Note: the PDK is modified. The flow below ran on ASAP7 with modified .lib files, in which the cells' delays, pin capacitances and power were randomly rescaled. The results are therefore not those of the original ASAP7. The other PDK files (.lef, .gds, wire RC) are unchanged.

File: config.mk
export PLATFORM = asap7
export DESIGN_NAME = ins_ram_fetch_flat
export DESIGN_NICKNAME = d
export VERILOG_FILES = /design/src/rtl/ins_pkg.sv /design/src/rtl/ins_ram_fetch_if.sv /design/src/rtl/ins_ram_32x8.sv /design/src/rtl/ins_ram_fetch.sv /design/src/flat_wrapper.sv
export SDC_FILE = /design/constraint.sdc
export NUM_CORES = 1
export LEC_CHECK = 0
export ABC_CLOCK_PERIOD_IN_PS = 270
export BC_NLDM_LIB_FILES = /design/modified/asap7sc7p5t_AO_RVT_FF_nldm_211120.lib /design/modified/asap7sc7p5t_INVBUF_RVT_FF_nldm_220122.lib /design/modified/asap7sc7p5t_OA_RVT_FF_nldm_211120.lib /design/modified/asap7sc7p5t_SIMPLE_RVT_FF_nldm_211120.lib /design/modified/asap7sc7p5t_SEQ_RVT_FF_nldm_220123.lib
export BUFFER_PORTS_ARGS = -buffer_cell BUFx4_ASAP7_75t_R
export CAP_MARGIN = 20
export CORE_MARGIN = 0.75
export CORE_UTILIZATION = 60
export CORNER = BC
export DETAILED_ROUTE_END_ITERATION = 10
export GPL_TIMING_DRIVEN = 1
export PLACE_DENSITY = 0.79
export SYNTH_ARGS = -nofsm -noshare
export SYNTH_HDL_FRONTEND = slang
export SYNTH_SLANG_ARGS = --single-unit
export TNS_END_PERCENT = 10
File: constraint.sdc
# times in ps, capacitances in fF
create_clock -name Clock -period 270 [get_ports Clock]
set_clock_uncertainty 10 [all_clocks]
set_input_delay 40.5 -clock Clock [delete_from_list [all_inputs] [get_ports Clock]]
set_output_delay 40.5 -clock Clock [all_outputs]
set_load 1 [all_outputs]
File: src/rtl/ins_pkg.sv
// Shared constants and FSM state type for the instruction RAM and fetch sequencer.
package ins_pkg;
    localparam int ADDR_W = 5;
    localparam int DATA_W = 8;
    localparam int DEPTH  = 2 ** ADDR_W;
    localparam logic [DATA_W-1:0] HALT_WORD = 8'hFF;

    typedef enum logic [2:0] {
        IDLE,
        LOAD,
        FETCH,
        PRESENT,
        HALT
    } fetch_state_t;
endpackage

File: src/rtl/ins_ram_fetch_if.sv
// Loader write bus plus decoder-facing fetch handshake, bundled as one interface.
interface ins_ram_fetch_if;
    import ins_pkg::*;

    logic              RamSelect;
    logic [ADDR_W-1:0] LoadAddr;
    logic [DATA_W-1:0] LoadData;
    logic              Start;
    logic              Ready;
    logic [DATA_W-1:0] Instr;
    logic              Valid;
    logic [ADDR_W-1:0] Pc;
    logic              Halted;
    logic              Busy;

    modport master (
        output RamSelect, LoadAddr, LoadData, Start, Ready,
        input  Instr, Valid, Pc, Halted, Busy
    );

    modport slave (
        input  RamSelect, LoadAddr, LoadData, Start, Ready,
        output Instr, Valid, Pc, Halted, Busy
    );
endinterface

File: src/rtl/ins_ram_32x8.sv
// Simple dual-port RAM: synchronous write, registered read. Array contents survive reset.
module ins_ram_32x8 #(
    parameter int ADDR_W = 5,
    parameter int DATA_W = 8
) (
    input  logic              Clock,
    input  logic              Reset,
    input  logic              we_i,
    input  logic [ADDR_W-1:0] waddr_i,
    input  logic [DATA_W-1:0] wdata_i,
    input  logic              re_i,
    input  logic [ADDR_W-1:0] raddr_i,
    output logic [DATA_W-1:0] rdata_o
);
    logic [DATA_W-1:0] mem [2**ADDR_W];
    logic [DATA_W-1:0] rdata_q;

    always_ff @(posedge Clock) begin
        if (we_i) mem[waddr_i] <= wdata_i;
    end

    // Only the read register is reset, so the presented word clears while the program stays.
    always_ff @(posedge Clock or posedge Reset) begin
        if (Reset)     rdata_q <= '0;
        else if (re_i) rdata_q <= mem[raddr_i];
    end

    assign rdata_o = rdata_q;
endmodule

File: src/rtl/ins_ram_fetch.sv
// Instruction memory fed by the loader, plus a sequencer that streams words to the
// decoder over valid/ready until the halt word is consumed.
module ins_ram_fetch
    import ins_pkg::*;
(
    input  logic           Clock,
    input  logic           Reset,
    ins_ram_fetch_if.slave bus
);
    fetch_state_t      state_q, state_d;
    logic              sel_d1_q;
    logic [ADDR_W-1:0] pc_q, pc_d;
    logic              valid_q, valid_d;
    logic              halted_q, halted_d;
    logic              busy_q, busy_d;
    logic              we, re;
    logic [DATA_W-1:0] rd_data;

    // The loader presents one last pair on the edge after RamSelect falls.
    assign we = bus.RamSelect | sel_d1_q;

    ins_ram_32x8 #(.ADDR_W(ADDR_W), .DATA_W(DATA_W)) u_ram (
        .Clock   (Clock),
        .Reset   (Reset),
        .we_i    (we),
        .waddr_i (bus.LoadAddr),
        .wdata_i (bus.LoadData),
        .re_i    (re),
        .raddr_i (pc_q),
        .rdata_o (rd_data)
    );

    always_ff @(posedge Clock or posedge Reset) begin
        if (Reset) begin
            state_q  <= IDLE;
            sel_d1_q <= 1'b0;
            pc_q     <= '0;
            valid_q  <= 1'b0;
            halted_q <= 1'b0;
            busy_q   <= 1'b0;
        end else begin
            state_q  <= state_d;
            sel_d1_q <= bus.RamSelect;
            pc_q     <= pc_d;
            valid_q  <= valid_d;
            halted_q <= halted_d;
            busy_q   <= busy_d;
        end
    end

    always_comb begin
        state_d  = state_q;
        pc_d     = pc_q;
        valid_d  = valid_q;
        halted_d = halted_q;
        re       = 1'b0;
        unique case (state_q)
            IDLE, HALT: begin
                if (bus.RamSelect) begin
                    state_d = LOAD;
                end else if (bus.Start) begin
                    state_d  = FETCH;
                    pc_d     = '0;
                    halted_d = 1'b0;
                end
            end
            LOAD: begin
                halted_d = 1'b0;
                valid_d  = 1'b0;
                if (!bus.RamSelect && !sel_d1_q) state_d = IDLE;
            end
            FETCH: begin
                if (bus.RamSelect) begin
                    state_d = LOAD;
                    valid_d = 1'b0;
                    pc_d    = '0;
                end else begin
                    re      = 1'b1;
                    state_d = PRESENT;
                    valid_d = 1'b1;
                end
            end
            PRESENT: begin
                if (bus.RamSelect) begin
                    state_d = LOAD;
                    valid_d = 1'b0;
                    pc_d    = '0;
                end else if (valid_q && bus.Ready) begin
                    valid_d = 1'b0;
                    if (rd_data == HALT_WORD) begin
                        state_d  = HALT;
                        halted_d = 1'b1;
                    end else begin
                        state_d = FETCH;
                        pc_d    = pc_q + 1'b1;
                    end
                end
            end
            default: state_d = IDLE;
        endcase
        busy_d = (state_d == FETCH) || (state_d == PRESENT);
    end

    assign bus.Instr  = rd_data;
    assign bus.Valid  = valid_q;
    assign bus.Pc     = pc_q;
    assign bus.Halted = halted_q;
    assign bus.Busy   = busy_q;
endmodule

File: src/flat_wrapper.sv
// flat-port wrapper written by rule: the top's interface ports become plain ports
module ins_ram_fetch_flat import ins_pkg::*;
  (Clock, Reset, bus_RamSelect, bus_LoadAddr, bus_LoadData, bus_Start, bus_Ready, bus_Instr, bus_Valid, bus_Pc, bus_Halted, bus_Busy);
  ins_ram_fetch_if bus_i ();
  input  logic Clock;
  input  logic Reset;
  input wire logic [$bits(bus_i.RamSelect)-1:0] bus_RamSelect;
  input wire logic [$bits(bus_i.LoadAddr)-1:0] bus_LoadAddr;
  input wire logic [$bits(bus_i.LoadData)-1:0] bus_LoadData;
  input wire logic [$bits(bus_i.Start)-1:0] bus_Start;
  input wire logic [$bits(bus_i.Ready)-1:0] bus_Ready;
  output wire logic [$bits(bus_i.Instr)-1:0] bus_Instr;
  output wire logic [$bits(bus_i.Valid)-1:0] bus_Valid;
  output wire logic [$bits(bus_i.Pc)-1:0] bus_Pc;
  output wire logic [$bits(bus_i.Halted)-1:0] bus_Halted;
  output wire logic [$bits(bus_i.Busy)-1:0] bus_Busy;
  assign bus_i.RamSelect = bus_RamSelect;
  assign bus_i.LoadAddr = bus_LoadAddr;
  assign bus_i.LoadData = bus_LoadData;
  assign bus_i.Start = bus_Start;
  assign bus_i.Ready = bus_Ready;
  assign bus_Instr = bus_i.Instr;
  assign bus_Valid = bus_i.Valid;
  assign bus_Pc = bus_i.Pc;
  assign bus_Halted = bus_i.Halted;
  assign bus_Busy = bus_i.Busy;
  ins_ram_fetch u_core (.Clock(Clock), .Reset(Reset), .bus(bus_i));
endmodule
File: asap7_excerpts/config.mk
# From asap7/config.mk (excerpt)
# The design's config.mk overrides what is set with ?=.
export DONT_USE_CELLS          = *x1p*_ASAP7* *xp*_ASAP7*
export DONT_USE_CELLS          += SDF* ICG*
export MIN_ROUTING_LAYER       ?= M2
export MIN_CLK_ROUTING_LAYER   ?= M4
export MAX_ROUTING_LAYER       ?= M7
File: asap7_excerpts/tech.lef
# From asap7/lef/asap7_tech_1x_201209.lef (excerpt)
LAYER M2
  TYPE ROUTING ;
  DIRECTION HORIZONTAL ;
  WIDTH 0.018 ;
  PITCH 0.045 0.036 ;
END M2
LAYER M3
  TYPE ROUTING ;
  DIRECTION VERTICAL ;
  PITCH 0.036 ;
  WIDTH 0.018 ;
END M3
LAYER M4
  TYPE ROUTING ;
  DIRECTION HORIZONTAL ;
  PITCH 0.048 ;
  WIDTH 0.024 ;
END M4
LAYER M5
  TYPE ROUTING ;
  DIRECTION VERTICAL ;
  PITCH 0.048 ;
  WIDTH 0.024 ;
END M5
LAYER M6
  TYPE ROUTING ;
  DIRECTION HORIZONTAL ;
  PITCH 0.064 ;
  WIDTH 0.032 ;
END M6
LAYER M7
  TYPE ROUTING ;
  DIRECTION VERTICAL ;
  PITCH 0.064 ;
  WIDTH 0.032 ;
  TYPE ROUTING ;
  DIRECTION VERTICAL ;
END M7
# From asap7/lef/asap7sc7p5t_28_R_1x_220121a.lef (excerpt)
SITE asap7sc7p5t
  CLASS CORE ;
  SIZE 0.054 BY 0.270 ;
END asap7sc7p5t
File: asap7_excerpts/setRC.tcl
# From asap7/setRC.tcl (excerpt)
# Resistance in kohm and capacitance in fF, per um of wire. Final timing uses extracted values instead.
set_layer_rc -layer M2 -resistance 4.62311E-02 -capacitance 1.84542E-01
set_layer_rc -layer M3 -resistance 3.63251E-02 -capacitance 1.53955E-01
set_layer_rc -layer M4 -resistance 2.03083E-02 -capacitance 1.89434E-01
set_layer_rc -layer M5 -resistance 1.93005E-02 -capacitance 1.71593E-01
set_layer_rc -layer M6 -resistance 1.18619E-02 -capacitance 1.76146E-01
set_layer_rc -layer M7 -resistance 1.25311E-02 -capacitance 1.47030E-01
set_wire_rc -signal -resistance 3.23151E-02 -capacitance 1.73323E-01
set_wire_rc -clock -resistance 5.13971E-02 -capacitance 1.44549E-01
File: asap7_excerpts/modified/cells.lib
/* modified .lib: these are not the original PDK's values */
/* Excerpt of the modified library that the flow read. It holds, for a selection of cell families,
   the type with the most instances after synthesis of run 1. It also covers part of the worst setup
   path after layout of run 1. Delay tables are given for some arcs of that path, cut to the rows
   and columns near its slews and loads. Where several tables fit an arc's edges, the slowest sets
   its delay; tables that set no delay on this path are left out. The other tables are samples, cut
   to their first index points. All files have the units and conditions of the first. Other cells,
   attributes and tables are omitted. */
/* /design/modified/asap7sc7p5t_AO_RVT_FF_nldm_211120.lib (modified) */
library (asap7sc7p5t_AO_RVT_FF_nldm_211120) {
  delay_model : table_lookup;
  capacitive_load_unit (1,ff);
  leakage_power_unit : "1pW";
  time_unit : "1ps";
  voltage_unit : "1V";
  nom_voltage : 0.77;
  lu_table_template (delay_template_7x7_x1) {
    variable_1 : input_net_transition;
    variable_2 : total_output_net_capacitance;
  }
  power_lut_template (power_template_7x7_x1) {
    variable_1 : input_transition_time;
    variable_2 : total_output_net_capacitance;
  }
  cell (AO21x1_ASAP7_75t_R) {
    area : 0.08748;
    leakage_power () {
      value : 34.4463;
    }
    pin (Y) {
      direction : output;
      function : "(A1 * A2) + (B)";
      internal_power () {
        related_pin : "B";
        when : "(!A1 * !A2)";
        rise_power (power_template_7x7_x1) {
          index_1 ("5, 10, 20");
          index_2 ("0.72, 1.44, 2.88");
          values ( \
            "0.161932, 0.16955, 0.176156", \
            "0.154157, 0.160425, 0.167263", \
            "0.149604, 0.155286, 0.162508" \
          );
        }
      }
    }
    pin (A1) {
      direction : input;
      capacitance : 0.74401;
    }
    pin (A2) {
      direction : input;
      capacitance : 0.761008;
    }
    pin (B) {
      direction : input;
      capacitance : 0.761356;
    }
  }
  cell (AO32x1_ASAP7_75t_R) {
    area : 0.11664;
    pin (Y) {
      direction : output;
      function : "(A1 * A2 * A3) + (B1 * B2)";
      timing () {
        related_pin : "A3";
        timing_sense : positive_unate;
        timing_type : combinational;
        when : "(A1 * A2 * B1 * !B2)";
        cell_fall (delay_template_7x7_x1) {
          index_1 ("10, 20, 40");
          index_2 ("0.72, 1.44");
          values ( \
            "28.0427, 31.0632", \
            "30.9824, 34.0037", \
            "36.0793, 39.1172" \
          );
        }
      }
    }
    pin (A1) {
      direction : input;
      capacitance : 0.66712;
    }
    pin (A2) {
      direction : input;
      capacitance : 0.563684;
    }
    pin (A3) {
      direction : input;
      capacitance : 0.620938;
    }
    pin (B1) {
      direction : input;
      capacitance : 0.583091;
    }
    pin (B2) {
      direction : input;
      capacitance : 0.531707;
    }
  }
}
/* /design/modified/asap7sc7p5t_INVBUF_RVT_FF_nldm_220122.lib (modified) */
library (asap7sc7p5t_INVBUF_RVT_FF_nldm_211120) {
  lu_table_template (delay_template_7x7_x1) {
    variable_1 : input_net_transition;
    variable_2 : total_output_net_capacitance;
  }
  cell (BUFx2_ASAP7_75t_R) {
    area : 0.0729;
    leakage_power () {
      value : 66.9735;
    }
    pin (Y) {
      direction : output;
      function : "A";
    }
    pin (A) {
      direction : input;
      capacitance : 0.55396;
    }
  }
  cell (BUFx6f_ASAP7_75t_R) {
    area : 0.1458;
    pin (Y) {
      direction : output;
      function : "A";
      timing () {
        related_pin : "A";
        timing_sense : positive_unate;
        timing_type : combinational;
        cell_rise (delay_template_7x7_x1) {
          index_1 ("10, 20");
          index_2 ("23.04, 46.08");
          values ( \
            "21.6128, 31.5166", \
            "24.0829, 34.007" \
          );
        }
      }
    }
    pin (A) {
      direction : input;
      capacitance : 1.27983;
    }
  }
  cell (INVx1_ASAP7_75t_R) {
    area : 0.04374;
    leakage_power () {
      value : 11.4157;
    }
    pin (Y) {
      direction : output;
      function : "!A";
    }
    pin (A) {
      direction : input;
      capacitance : 0.813622;
    }
  }
  cell (INVx2_ASAP7_75t_R) {
    area : 0.05832;
    pin (Y) {
      direction : output;
      function : "!A";
      timing () {
        related_pin : "A";
        timing_sense : negative_unate;
        timing_type : combinational;
        cell_rise (delay_template_7x7_x1) {
          index_1 ("40, 80");
          index_2 ("1.44, 2.88, 5.76");
          values ( \
            "11.6367, 15.8482, 22.4297", \
            "15.6271, 21.3741, 30.1391" \
          );
        }
      }
    }
    pin (A) {
      direction : input;
      capacitance : 1.57134;
    }
  }
}
/* /design/modified/asap7sc7p5t_OA_RVT_FF_nldm_211120.lib (modified) */
library (asap7sc7p5t_OA_RVT_FF_nldm_211120) {
  lu_table_template (delay_template_7x7_x1) {
    variable_1 : input_net_transition;
    variable_2 : total_output_net_capacitance;
  }
  cell (OA211x2_ASAP7_75t_R) {
    area : 0.11664;
    leakage_power () {
      value : 43.948;
    }
    pin (Y) {
      direction : output;
      function : "(A1 * B * C) + (A2 * B * C)";
      timing () {
        related_pin : "C";
        timing_sense : positive_unate;
        timing_type : combinational;
        when : "(A1 * A2 * B)";
        cell_fall (delay_template_7x7_x1) {
          index_1 ("5, 10");
          index_2 ("1.44, 2.88, 5.76");
          values ( \
            "23.8865, 26.4423, 30.503", \
            "25.2301, 27.7977, 31.8696" \
          );
        }
      }
    }
    pin (A1) {
      direction : input;
      capacitance : 0.595283;
    }
    pin (A2) {
      direction : input;
      capacitance : 0.627461;
    }
    pin (B) {
      direction : input;
      capacitance : 0.480719;
    }
    pin (C) {
      direction : input;
      capacitance : 0.491987;
    }
  }
}
/* /design/modified/asap7sc7p5t_SIMPLE_RVT_FF_nldm_211120.lib (modified) */
library (asap7sc7p5t_SIMPLE_RVT_FF_nldm_250407) {
  lu_table_template (delay_template_7x7) {
    variable_1 : input_net_transition;
    variable_2 : total_output_net_capacitance;
  }
  power_lut_template (power_template_7x7) {
    variable_1 : input_transition_time;
    variable_2 : total_output_net_capacitance;
  }
  cell (AND2x2_ASAP7_75t_R) {
    area : 0.08748;
    cell_leakage_power : 33.8141;
    leakage_power () {
      value : 33.8141;
    }
    pin (Y) {
      direction : output;
      function : "(A * B)";
      timing () {
        related_pin : "A";
        timing_sense : positive_unate;
        timing_type : combinational;
        cell_rise (delay_template_7x7) {
          index_1 ("5, 10, 20");
          index_2 ("1.44, 2.88");
          values ( \
            "12.1676, 14.2511", \
            "12.9798, 15.0613", \
            "14.4292, 16.5217" \
          );
        }
      }
    }
    pin (A) {
      direction : input;
      capacitance : 0.639046;
    }
    pin (B) {
      direction : input;
      capacitance : 0.652022;
    }
  }
  cell (NAND2x1_ASAP7_75t_R) {
    area : 0.08748;
    cell_leakage_power : 32.8603;
    leakage_power () {
      value : 32.8603;
    }
    pin (Y) {
      direction : output;
      function : "(!A) + (!B)";
      timing () {
        related_pin : "A";
        timing_sense : negative_unate;
        timing_type : combinational;
        cell_rise (delay_template_7x7) {
          index_1 ("5, 10, 20");
          index_2 ("0.72, 1.44");
          values ( \
            "9.84877, 12.3916", \
            "11.9304, 14.4884", \
            "15.6138, 18.6574" \
          );
        }
      }
    }
    pin (A) {
      direction : input;
      capacitance : 0.960292;
    }
    pin (B) {
      direction : input;
      capacitance : 0.961689;
    }
  }
  cell (NOR2x1_ASAP7_75t_R) {
    area : 0.08748;
    cell_leakage_power : 35.7809;
    leakage_power () {
      value : 35.7809;
    }
    pin (Y) {
      direction : output;
      function : "(!A * !B)";
      timing () {
        related_pin : "A";
        timing_sense : negative_unate;
        timing_type : combinational;
        cell_rise (delay_template_7x7) {
          index_1 ("5, 10, 20");
          index_2 ("0.72, 1.44");
          values ( \
            "7.75681, 9.91643", \
            "9.1501, 11.3786", \
            "10.9451, 13.6021" \
          );
        }
      }
      internal_power () {
        related_pin : "B";
        rise_power (power_template_7x7) {
          index_1 ("5, 10, 20");
          index_2 ("0.72, 1.44, 2.88");
          values ( \
            "0.617744, 0.63202, 0.643502", \
            "0.601871, 0.61371, 0.629312", \
            "0.599066, 0.605073, 0.615024" \
          );
        }
      }
    }
    pin (A) {
      direction : input;
      capacitance : 0.926024;
    }
    pin (B) {
      direction : input;
      capacitance : 0.938561;
    }
  }
  cell (OR2x2_ASAP7_75t_R) {
    area : 0.08748;
    pin (Y) {
      direction : output;
      function : "(A) + (B)";
      timing () {
        related_pin : "B";
        timing_sense : positive_unate;
        timing_type : combinational;
        cell_fall (delay_template_7x7) {
          index_1 ("10, 20");
          index_2 ("1.44, 2.88");
          values ( \
            "20.0187, 22.789", \
            "23.4417, 26.1966" \
          );
        }
      }
    }
    pin (A) {
      direction : input;
      capacitance : 0.654496;
    }
    pin (B) {
      direction : input;
      capacitance : 0.652128;
    }
  }
  cell (OR3x1_ASAP7_75t_R) {
    area : 0.08748;
    cell_leakage_power : 56.0612;
    leakage_power () {
      value : 56.0612;
    }
    pin (Y) {
      direction : output;
      function : "(A) + (B) + (C)";
    }
    pin (A) {
      direction : input;
      capacitance : 0.745212;
    }
    pin (B) {
      direction : input;
      capacitance : 0.699033;
    }
    pin (C) {
      direction : input;
      capacitance : 0.736746;
    }
  }
  cell (TIEHIx1_ASAP7_75t_R) {
    area : 0.04374;
    cell_leakage_power : 0.518908;
    leakage_power () {
      value : 0.518908;
    }
    pin (H) {
      direction : output;
      function : "1";
    }
  }
  cell (XNOR2x2_ASAP7_75t_R) {
    area : 0.16038;
    cell_leakage_power : 75.6389;
    leakage_power () {
      value : 75.6389;
    }
    pin (Y) {
      direction : output;
      function : "(A * B) + (!A * !B)";
      timing () {
        related_pin : "A";
        timing_sense : non_unate;
        timing_type : combinational;
        cell_rise (delay_template_7x7) {
          index_1 ("5, 10");
          index_2 ("1.44, 2.88");
          values ( \
            "24.8824, 27.6032", \
            "26.2688, 28.9962" \
          );
        }
      }
    }
    pin (A) {
      direction : input;
      capacitance : 1.2554;
    }
    pin (B) {
      direction : input;
      capacitance : 1.17663;
    }
  }
}
/* /design/modified/asap7sc7p5t_SEQ_RVT_FF_nldm_220123.lib (modified) */
library (asap7sc7p5t_SEQ_RVT_FF_nldm_220123) {
  lu_table_template (delay_template_7x7) {
    variable_1 : input_net_transition;
    variable_2 : total_output_net_capacitance;
  }
  power_lut_template (passive_power_template_7x1) {
    variable_1 : input_transition_time;
  }
  cell (DFFASRHQNx1_ASAP7_75t_R) {
    area : 0.37908;
    pin (QN) {
      direction : output;
      function : "IQN";
      timing () {
        related_pin : "CLK";
        timing_sense : non_unate;
        timing_type : rising_edge;
        cell_fall (delay_template_7x7) {
          index_1 ("10, 20");
          index_2 ("2.88, 5.76, 11.52");
          values ( \
            "56.9875, 68.3514, 86.6829", \
            "60.2969, 71.6614, 89.9898" \
          );
        }
      }
    }
    pin (CLK) {
      direction : input;
      capacitance : 0.452837;
    }
    pin (D) {
      direction : input;
      capacitance : 0.561086;
    }
    pin (RESETN) {
      direction : input;
      capacitance : 0.722618;
    }
    pin (SETN) {
      direction : input;
      capacitance : 1.04801;
    }
    ff (IQN,IQNN) {
      clear : "!SETN";
      clocked_on : "CLK";
      next_state : "!D";
      preset : "!RESETN";
    }
  }
  cell (DFFHQNx1_ASAP7_75t_R) {
    area : 0.2916;
    leakage_power () {
      value : 113.024;
    }
    pin (QN) {
      direction : output;
      function : "IQN";
    }
    pin (CLK) {
      direction : input;
      capacitance : 0.469809;
      internal_power () {
        when : "(!D * !QN)";
        fall_power (passive_power_template_7x1) {
          index_1 ("5, 10, 20");
          values ( \
            "0.963518, 0.955741, 0.948819" \
          );
        }
      }
    }
    pin (D) {
      direction : input;
      capacitance : 0.559215;
    }
    ff (IQN,IQNN) {
      clocked_on : "CLK";
      next_state : "!D";
    }
  }
}
# results with the modified .lib
Use of the excerpt's cells after synthesis of run 1:

Cells by type
* AO21x1: count 309, area 27.031 um^2
* NOR2x1: count 260, area 22.745 um^2
* DFFHQNx1: count 256, area 74.650 um^2
* INVx1: count 109, area 4.768 um^2
* NAND2x1: count 95, area 8.311 um^2
* BUFx2: count 94, area 6.853 um^2
* OA211x2: count 92, area 10.731 um^2
* AND2x2: count 78, area 6.823 um^2
* OR3x1: count 27, area 2.362 um^2
* DFFASRHQNx1: count 19, area 7.203 um^2
* OR2x2: count 7, area 0.612 um^2
* AO32x1: count 4, area 0.467 um^2
* XNOR2x2: count 3, area 0.481 um^2
* BUFx6f: count 3, area 0.437 um^2
* INVx2: count 3, area 0.175 um^2
* TIEHIx1: count 1, area 0.044 um^2
* other types (20): count 100, area 11.897 um^2
* all cells: count 1460, area 185.589 um^2

Slew, load and delay along the final worst setup path of run 1:

Extracted parasitics: loads include the wires, and delays are computed at the effective capacitance, not at the whole load.

* path type: reg2reg
* clock arrival at the launching flip-flop: 71.0 ps

Arcs
* DFFASRHQNx1: pins CLK->QN, transitions rise->fall, input wire delay 0.0 ps, input slew 11.9 ps, fanout 3, load capacitance 4.37 fF, arc delay 63.3 ps
* INVx2: pins A->Y, transitions fall->rise, input wire delay 0.3 ps, input slew 42.2 ps, fanout 2, load capacitance 2.69 fF, arc delay 15.5 ps
* BUFx6f: pins A->Y, transitions rise->rise, input wire delay 0.2 ps, input slew 19.0 ps, fanout 36, load capacitance 34.01 fF, arc delay 20.2 ps
* BUFx3: pins A->Y, transitions rise->rise, input wire delay 19.0 ps, input slew 68.3 ps, fanout 10, load capacitance 8.63 fF, arc delay 28.3 ps
* AO21x1: pins A2->Y, transitions rise->rise, input wire delay 0.6 ps, input slew 21.2 ps, fanout 1, load capacitance 1.39 fF, arc delay 22.2 ps
* AOI22x1: pins B1->Y, transitions rise->fall, input wire delay 0.1 ps, input slew 14.5 ps, fanout 1, load capacitance 0.66 fF, arc delay 10.6 ps
* AO32x1: pins A3->Y, transitions fall->fall, input wire delay 0.0 ps, input slew 18.5 ps, fanout 1, load capacitance 1.15 fF, arc delay 32.3 ps
* OR2x2: pins B->Y, transitions fall->fall, input wire delay 0.1 ps, input slew 13.5 ps, fanout 1, load capacitance 1.61 fF, arc delay 21.5 ps
* OA211x2: pins C->Y, transitions fall->fall, input wire delay 0.3 ps, input slew 9.7 ps, fanout 1, load capacitance 0.63 fF, arc delay 23.7 ps

* data arrival time: 329.3 ps
* data required time: 324.4 ps
* setup slack: -4.9 ps

# results with the modified .lib
==> impl_metrics.ini, run 1 <==
[synthesis]
seq_area_frac_synth_pct = 44.1
synth_seq_cells = 275
synth.top_cell.area_share_pct = 40.2
syn_area_um2 = 186
synth_warnings = 1
synth_top_area_cell = DFFHQNx1
synth_cell_type_count = 36
synthTopCellsByArea = DFFHQNx1 40%, AO21x1 15%, NOR2x1 12%
syn_inst = 1460
avgSynthCellArea_um2 = 0.127

[setup_path]
slowest_delay_ps = 63
critical_path.startpoint_type = flip-flop
cpMaxStageDelayCell = DFFASRHQNx1
required_ps = 324
cp.arrival_ps = 329
crit_buf_inv = 3
path_cells = INVx2 -> BUFx6f -> BUFx3 -> AO21x1 -> AOI22x1 -> AO32x1 -> OR2x2 -> OA211x2
worstSetupPathType = reg -> reg
cp-end-kind = flip-flop
cp_top_family = compound AO/OA/AOI/OAI gates
cp_max_fo = 36

[die]
die-area_um2 = 364
die_y_um = 19.1
dieWidth_um = 19.1
core_um2 = 303
ios = 34
rows = 64
initial_core_util_pct = 61.2

[clock_tree]
htree_levels = 1
ctsLongestPathBuffers = 3
clock_sinks = 275
cts-root-buf = BUFx4
path_clk_slew_ps = 12
clock_latency_ps = 72
cts_tree = built
numCtsBuffers = 30
cts_setup_buffers = 0

[final_layout]
n_antenna_cell = 0
final_nets = 1494
final_cell_mix = 309 x AO21x1, 260 x NOR2x1, 256 x DFFHQNx1
area_growth_pct = 6.14
layout-drive-gt1-share_pct = 22.0
final_common_cell = AO21x1
fin_area_um2 = 197

[power]
p_leak_nw = 75.2
total_power_mw = 6.89
peakVddDrop_v = 0.00866
p_per_area_nw_per_um2 = 35000

[route]
drtAntennaViolNets = 0
wl_per_cell_um = 2.29
routed_via_density = 7.62
drc = 0
drt_iter0_markers = 263
drt-total-wl_um = 3720
drt-pass1-iter-count = 4
vias = 12400

[place]
io_buffer_count = 33
post-dp-hpwl_um = 2450
place_area_um2 = 188
gp_congestion = 0.596

[flow_run]
max-cap-violations = 0

[global_route]
track_usage_pct = 12.2
gr-total-overflow = 0
grt_max_degree = 40
grt_pass1_vias = 10900
grt_first_pass_wirelength_um = 5760

[run_status]
outcome = complete, but fails checks
violations = setup timing

[sta]
rsz0062_at_grt = true
setup_ws_ps = -4.90
worstMarginPinSlew_ps = 122
fmax_mhz = 3640
setup_violations = 5
finalCriticalPeriod_ps = 275
slew_headroom_pct = 61.9
fin_crit_sh_pct = 102
hold_violations = 0
drv_slew = 0
fin_tns_setup_ps = -11.1

[min_path]
hp-class = in -> reg
synth_stat cells (all sizes together):
library cell / instances
AND2: 78
AND3: 15
AND4: 5
AO21: 310
AO22: 13
AO221: 2
AO32: 4
AO33: 3
AOI21: 3
AOI211: 2
AOI22: 3
AOI221: 5
BUF: 116
DFFASRHQN: 19
DFFHQN: 256
INV: 112
NAND2: 95
NOR2: 260
OA21: 5
OA211: 92
OA221: 1
OA31: 1
OA33: 1
OAI21: 4
OR2: 7
OR3: 27
OR4: 9
OR5: 8
TIEHI: 1
XNOR2: 3
power by group:
part,leakage (nW),internal (mW),switching [mW],total [mW]
clock,5.04,0.696,0.501,1.20
combinational,39.5,1.45,1.02,2.47
sequential,30.7,2.92,0.311,3.23
kinds of logic (layout without fill, tap and decap cells):
group                  count (synthesis)  after routing  share of synthesized area [%]
AO/OA/AOI/OAI                        449            449                           24.0
XOR/XNOR                               3              3                          0.259
buffers and inverters                228            247                           7.64
other                                  1             19                         0.0236
flip-flops                           275            275                           44.1
AND/OR/NAND/NOR                      504            504                           24.0
layout make-up:
cell class                 count  area, um2
timing repair buffer          82       8.31
tap                          128       3.73
clock buffer                  52       7.76
fill                        1552        106
tie                           19      0.831
multi-input combinational    956       89.5
inverter                     112       4.94
sequential                   275       81.9
clock inverter                 1     0.0583
through the flow:
| stage | util, % | setup WS, ps | hold WS [ps] | std cells |
|---|---|---|---|---|
| 6_report | 65.0 | -4.90 | 3.14 | 1625 |
| 5_1_grt | 65.0 | -0.893 | 0.587 | 1625 |
| 4_1_cts | 64.9 | 0.324 | 0.825 | 1623 |
| 3_5_place_dp | 62.1 | 5.75 | 40.4 | 1562 |
| 3_3_place_gp | 62.1 | 6.16 | 40.2 | 1562 |
| 2_1_floorplan | - | 29.4 | 18.7 | 1478 |
registers in the layout, indices dropped and copies added (netlist names):
| signal | count |
|---|---|
| u_core.state_q | 3 |
| u_core.bus.Valid | 1 |
| u_core.bus.Pc | 5 |
| u_core.sel_d1_q | 1 |
| u_core.bus.Halted | 1 |
| u_core.u_ram.mem | 256 |
| u_core.u_ram.rdata_o | 8 |
path summary, 6_finish.rpt:
path	startpoint	cells past startpoint	slack, ps	endpoint
setup / recovery	u_core.bus.Pc[0]	8	-5	u_core.u_ram.rdata_o[0]
hold / removal	bus_LoadData[0]	2	3	u_core.u_ram.mem[3][0]
setup reg to reg	u_core.bus.Pc[0]	8	-5	u_core.u_ram.rdata_o[0]
hold reg to reg	u_core.u_ram.mem[20][2]	2	42	u_core.u_ram.mem[20][2]
max in group asynchronous	Reset	4	214	u_core.u_ram.rdata_o[1]
min in group asynchronous	Reset	4	8	u_core.state_q[0]
what timing repair did:
action                                 in CTS  in global routing
endpoints found under the hold margin      23                 10
hold buffers                                8                  3
setup endpoints to repair                   0                  5
gates resized for setup                     0                  2
per-layer routing:
layer / routed length, um / track usage, %
M7: 0 / 0
M6: 0 / 0
M5: 67 / 1.76
M4: 462 / 2.50
M3: 1750 / 24.1
M2: 1440 / 31.3
No activity file was read; power rests on OpenSTA's default activity.
==> run 2, diff against run 1 <==
PLACE_DENSITY = default   (was 0.79)
PLACE_DENSITY_LB_ADDON = 0.2   (was default)
# results with the modified .lib
==> impl_metrics.ini, run 2 (synthesis results as in run 1) <==
[run_status]
outcome = finished clean

[setup_path]
required_ps = 312
cp_max_fo = 39
reg2reg_to = u_core.u_ram.rdata_o[0]
rrSetupSlack_ps = 5
cp-end-kind = flip-flop
worstSetupPathType = reg -> reg
crit_buf_inv = 2
cpMaxStageDelayCell = DFFASRHQNx1
worstSetupStartpoint = u_core.bus.Pc[0]
cp.arrival_ps = 308
critical_path.startpoint_type = flip-flop
cp_top_family = compound AO/OA/AOI/OAI gates
slowest_delay_ps = 58
path_cells = BUFx6f -> BUFx6f -> AND2x2 -> AO21x1 -> AO22x1 -> OAI21x1 -> AO21x1 -> OA211x2
regToRegStartpoint = u_core.bus.Pc[0]
r2r_cells = 8

[die]
die_y_um = 19.1
dieWidth_um = 19.1
die-area_um2 = 364
initial_core_util_pct = 61.2
core_um2 = 303
ios = 34
rows = 64

[sta]
slew_headroom_pct = 59.0
fin_tns_setup_ps = 0
finalCriticalPeriod_ps = 265
worstMarginPinSlew_ps = 131
rsz0062_at_grt = false
drv_slew = 0
fin_crit_sh_pct = 98.2
setup_violations = 0
hold_violations = 0
fmax_mhz = 3770
setup_ws_ps = 4.92

[min_path]
hp-class = in -> reg
worstHoldPathCells = 2
hold-path-endpoint = u_core.u_ram.mem[1][3]
min_from = bus_LoadData[3]

[place]
dp_slack_ps = 14.1
place_area_um2 = 189
io_buffer_count = 33
post-dp-hpwl_um = 2520
gp_congestion = 0.631

[final_layout]
n_antenna_cell = 0
fin_area_um2 = 197
area_growth_pct = 6.14
fillCellCount = 1586
final_cell_mix = 309 x AO21x1, 260 x NOR2x1, 256 x DFFHQNx1
multiInputGateArea_um2 = 89.5
layout-drive-gt1-share_pct = 22.0
largest_reg_flops = 256
regArea_um2 = 81.9
final_common_cell = AO21x1
final_nets = 1496
regMostFlops = u_core.u_ram.mem

[power]
p_leak_nw = 75.2
p_per_area_nw_per_um2 = 35000
peakVddDrop_v = 0.00760
total_power_mw = 6.90

[route]
wl_m2_um = 1550
drt_iter0_markers = 382
drt-total-wl_um = 3810
wl_per_cell_um = 2.34
wl_m4_um = 451
drtAntennaViolNets = 0
drt-pass1-iter-count = 4
drc = 0
vias = 12600
routed_via_density = 7.78
wl_m3_um = 1750

[clock_tree]
cts_tree = built
htree_levels = 1
ctsLongestPathBuffers = 3
clock_latency_ps = 72
cts_setup_buffers = 0
numCtsBuffers = 31
cts_resized = 0
path_clk_slew_ps = 12
clock_sinks = 275
cts-root-buf = BUFx4

[global_route]
grt_pass1_vias = 11000
grt_max_degree = 40
grt_first_pass_wirelength_um = 5850
gr-total-overflow = 0
track_usage_pct = 12.5

[flow_run]
max-cap-violations = 0
[run 2: cell types whose count changed in the layout (fill, tap and decap cells not counted), sizes merged]
cell | previous run | this run
BUF | 134 | 133
[run 2: area by class of cell]
type,instances,area share (%)
inverters,112,2.51
clock buffers,50,3.86
well taps,128,1.89
tie cells,19,0.422
repair buffers,83,4.29
multi-input cells,956,45.4
clock inverters,1,0.0296
flip-flops and latches,275,41.6
[run 2: worst max path at each step]
| stage | end | cells after the start |
|---|---|---|
| 2_1_floorplan | u_core.bus.Pc[4] | 6 |
| 3_3_place_gp | u_core.u_ram.rdata_o[7] | 8 |
| 3_5_place_dp | u_core.u_ram.rdata_o[2] | 7 |
| 4_1_cts | u_core.u_ram.rdata_o[2] | 7 |
| 5_1_grt | bus_Pc[0] | 4 |
| 6_report | u_core.u_ram.rdata_o[0] | 8 |
[run 2: repair_timing]
item	CTS	global route
hold buffers	8	3
setup endpoints to repair	0	0
endpoints found under the hold margin	23	3
[run 2: power breakdown]
group	switching (mW)	total (mW)	internal, mW
Clock	0.500	1.18	0.683
Sequential	0.314	3.23	2.92
Combinational	1.04	2.49	1.45
Total	1.85	6.90	5.05
[run 2: layer usage]
layer / GRT usage, % / share of wire [%] / vias to the layer above
M7: 0 / 0 / -
M6: 0 / 0 / 0
M5: 1.72 / 1.5 / 0
M4: 2.27 / 12 / 57
M3: 24.1 / 46 / 762
M2: 32.7 / 41 / 6945
M1: - / - / 4874
[run 2: stage by stage]
step | std cells | utilization [%] | hold slack, ps
final | 1624 | 65.0 | 3.92
after floorplan | 1478 | - | 18.7
after global routing | 1624 | 65.0 | 1.04
after CTS | 1621 | 64.9 | 1.15
after detailed placement | 1562 | 62.2 | 40.4
after global placement | 1562 | 62.2 | 40.4
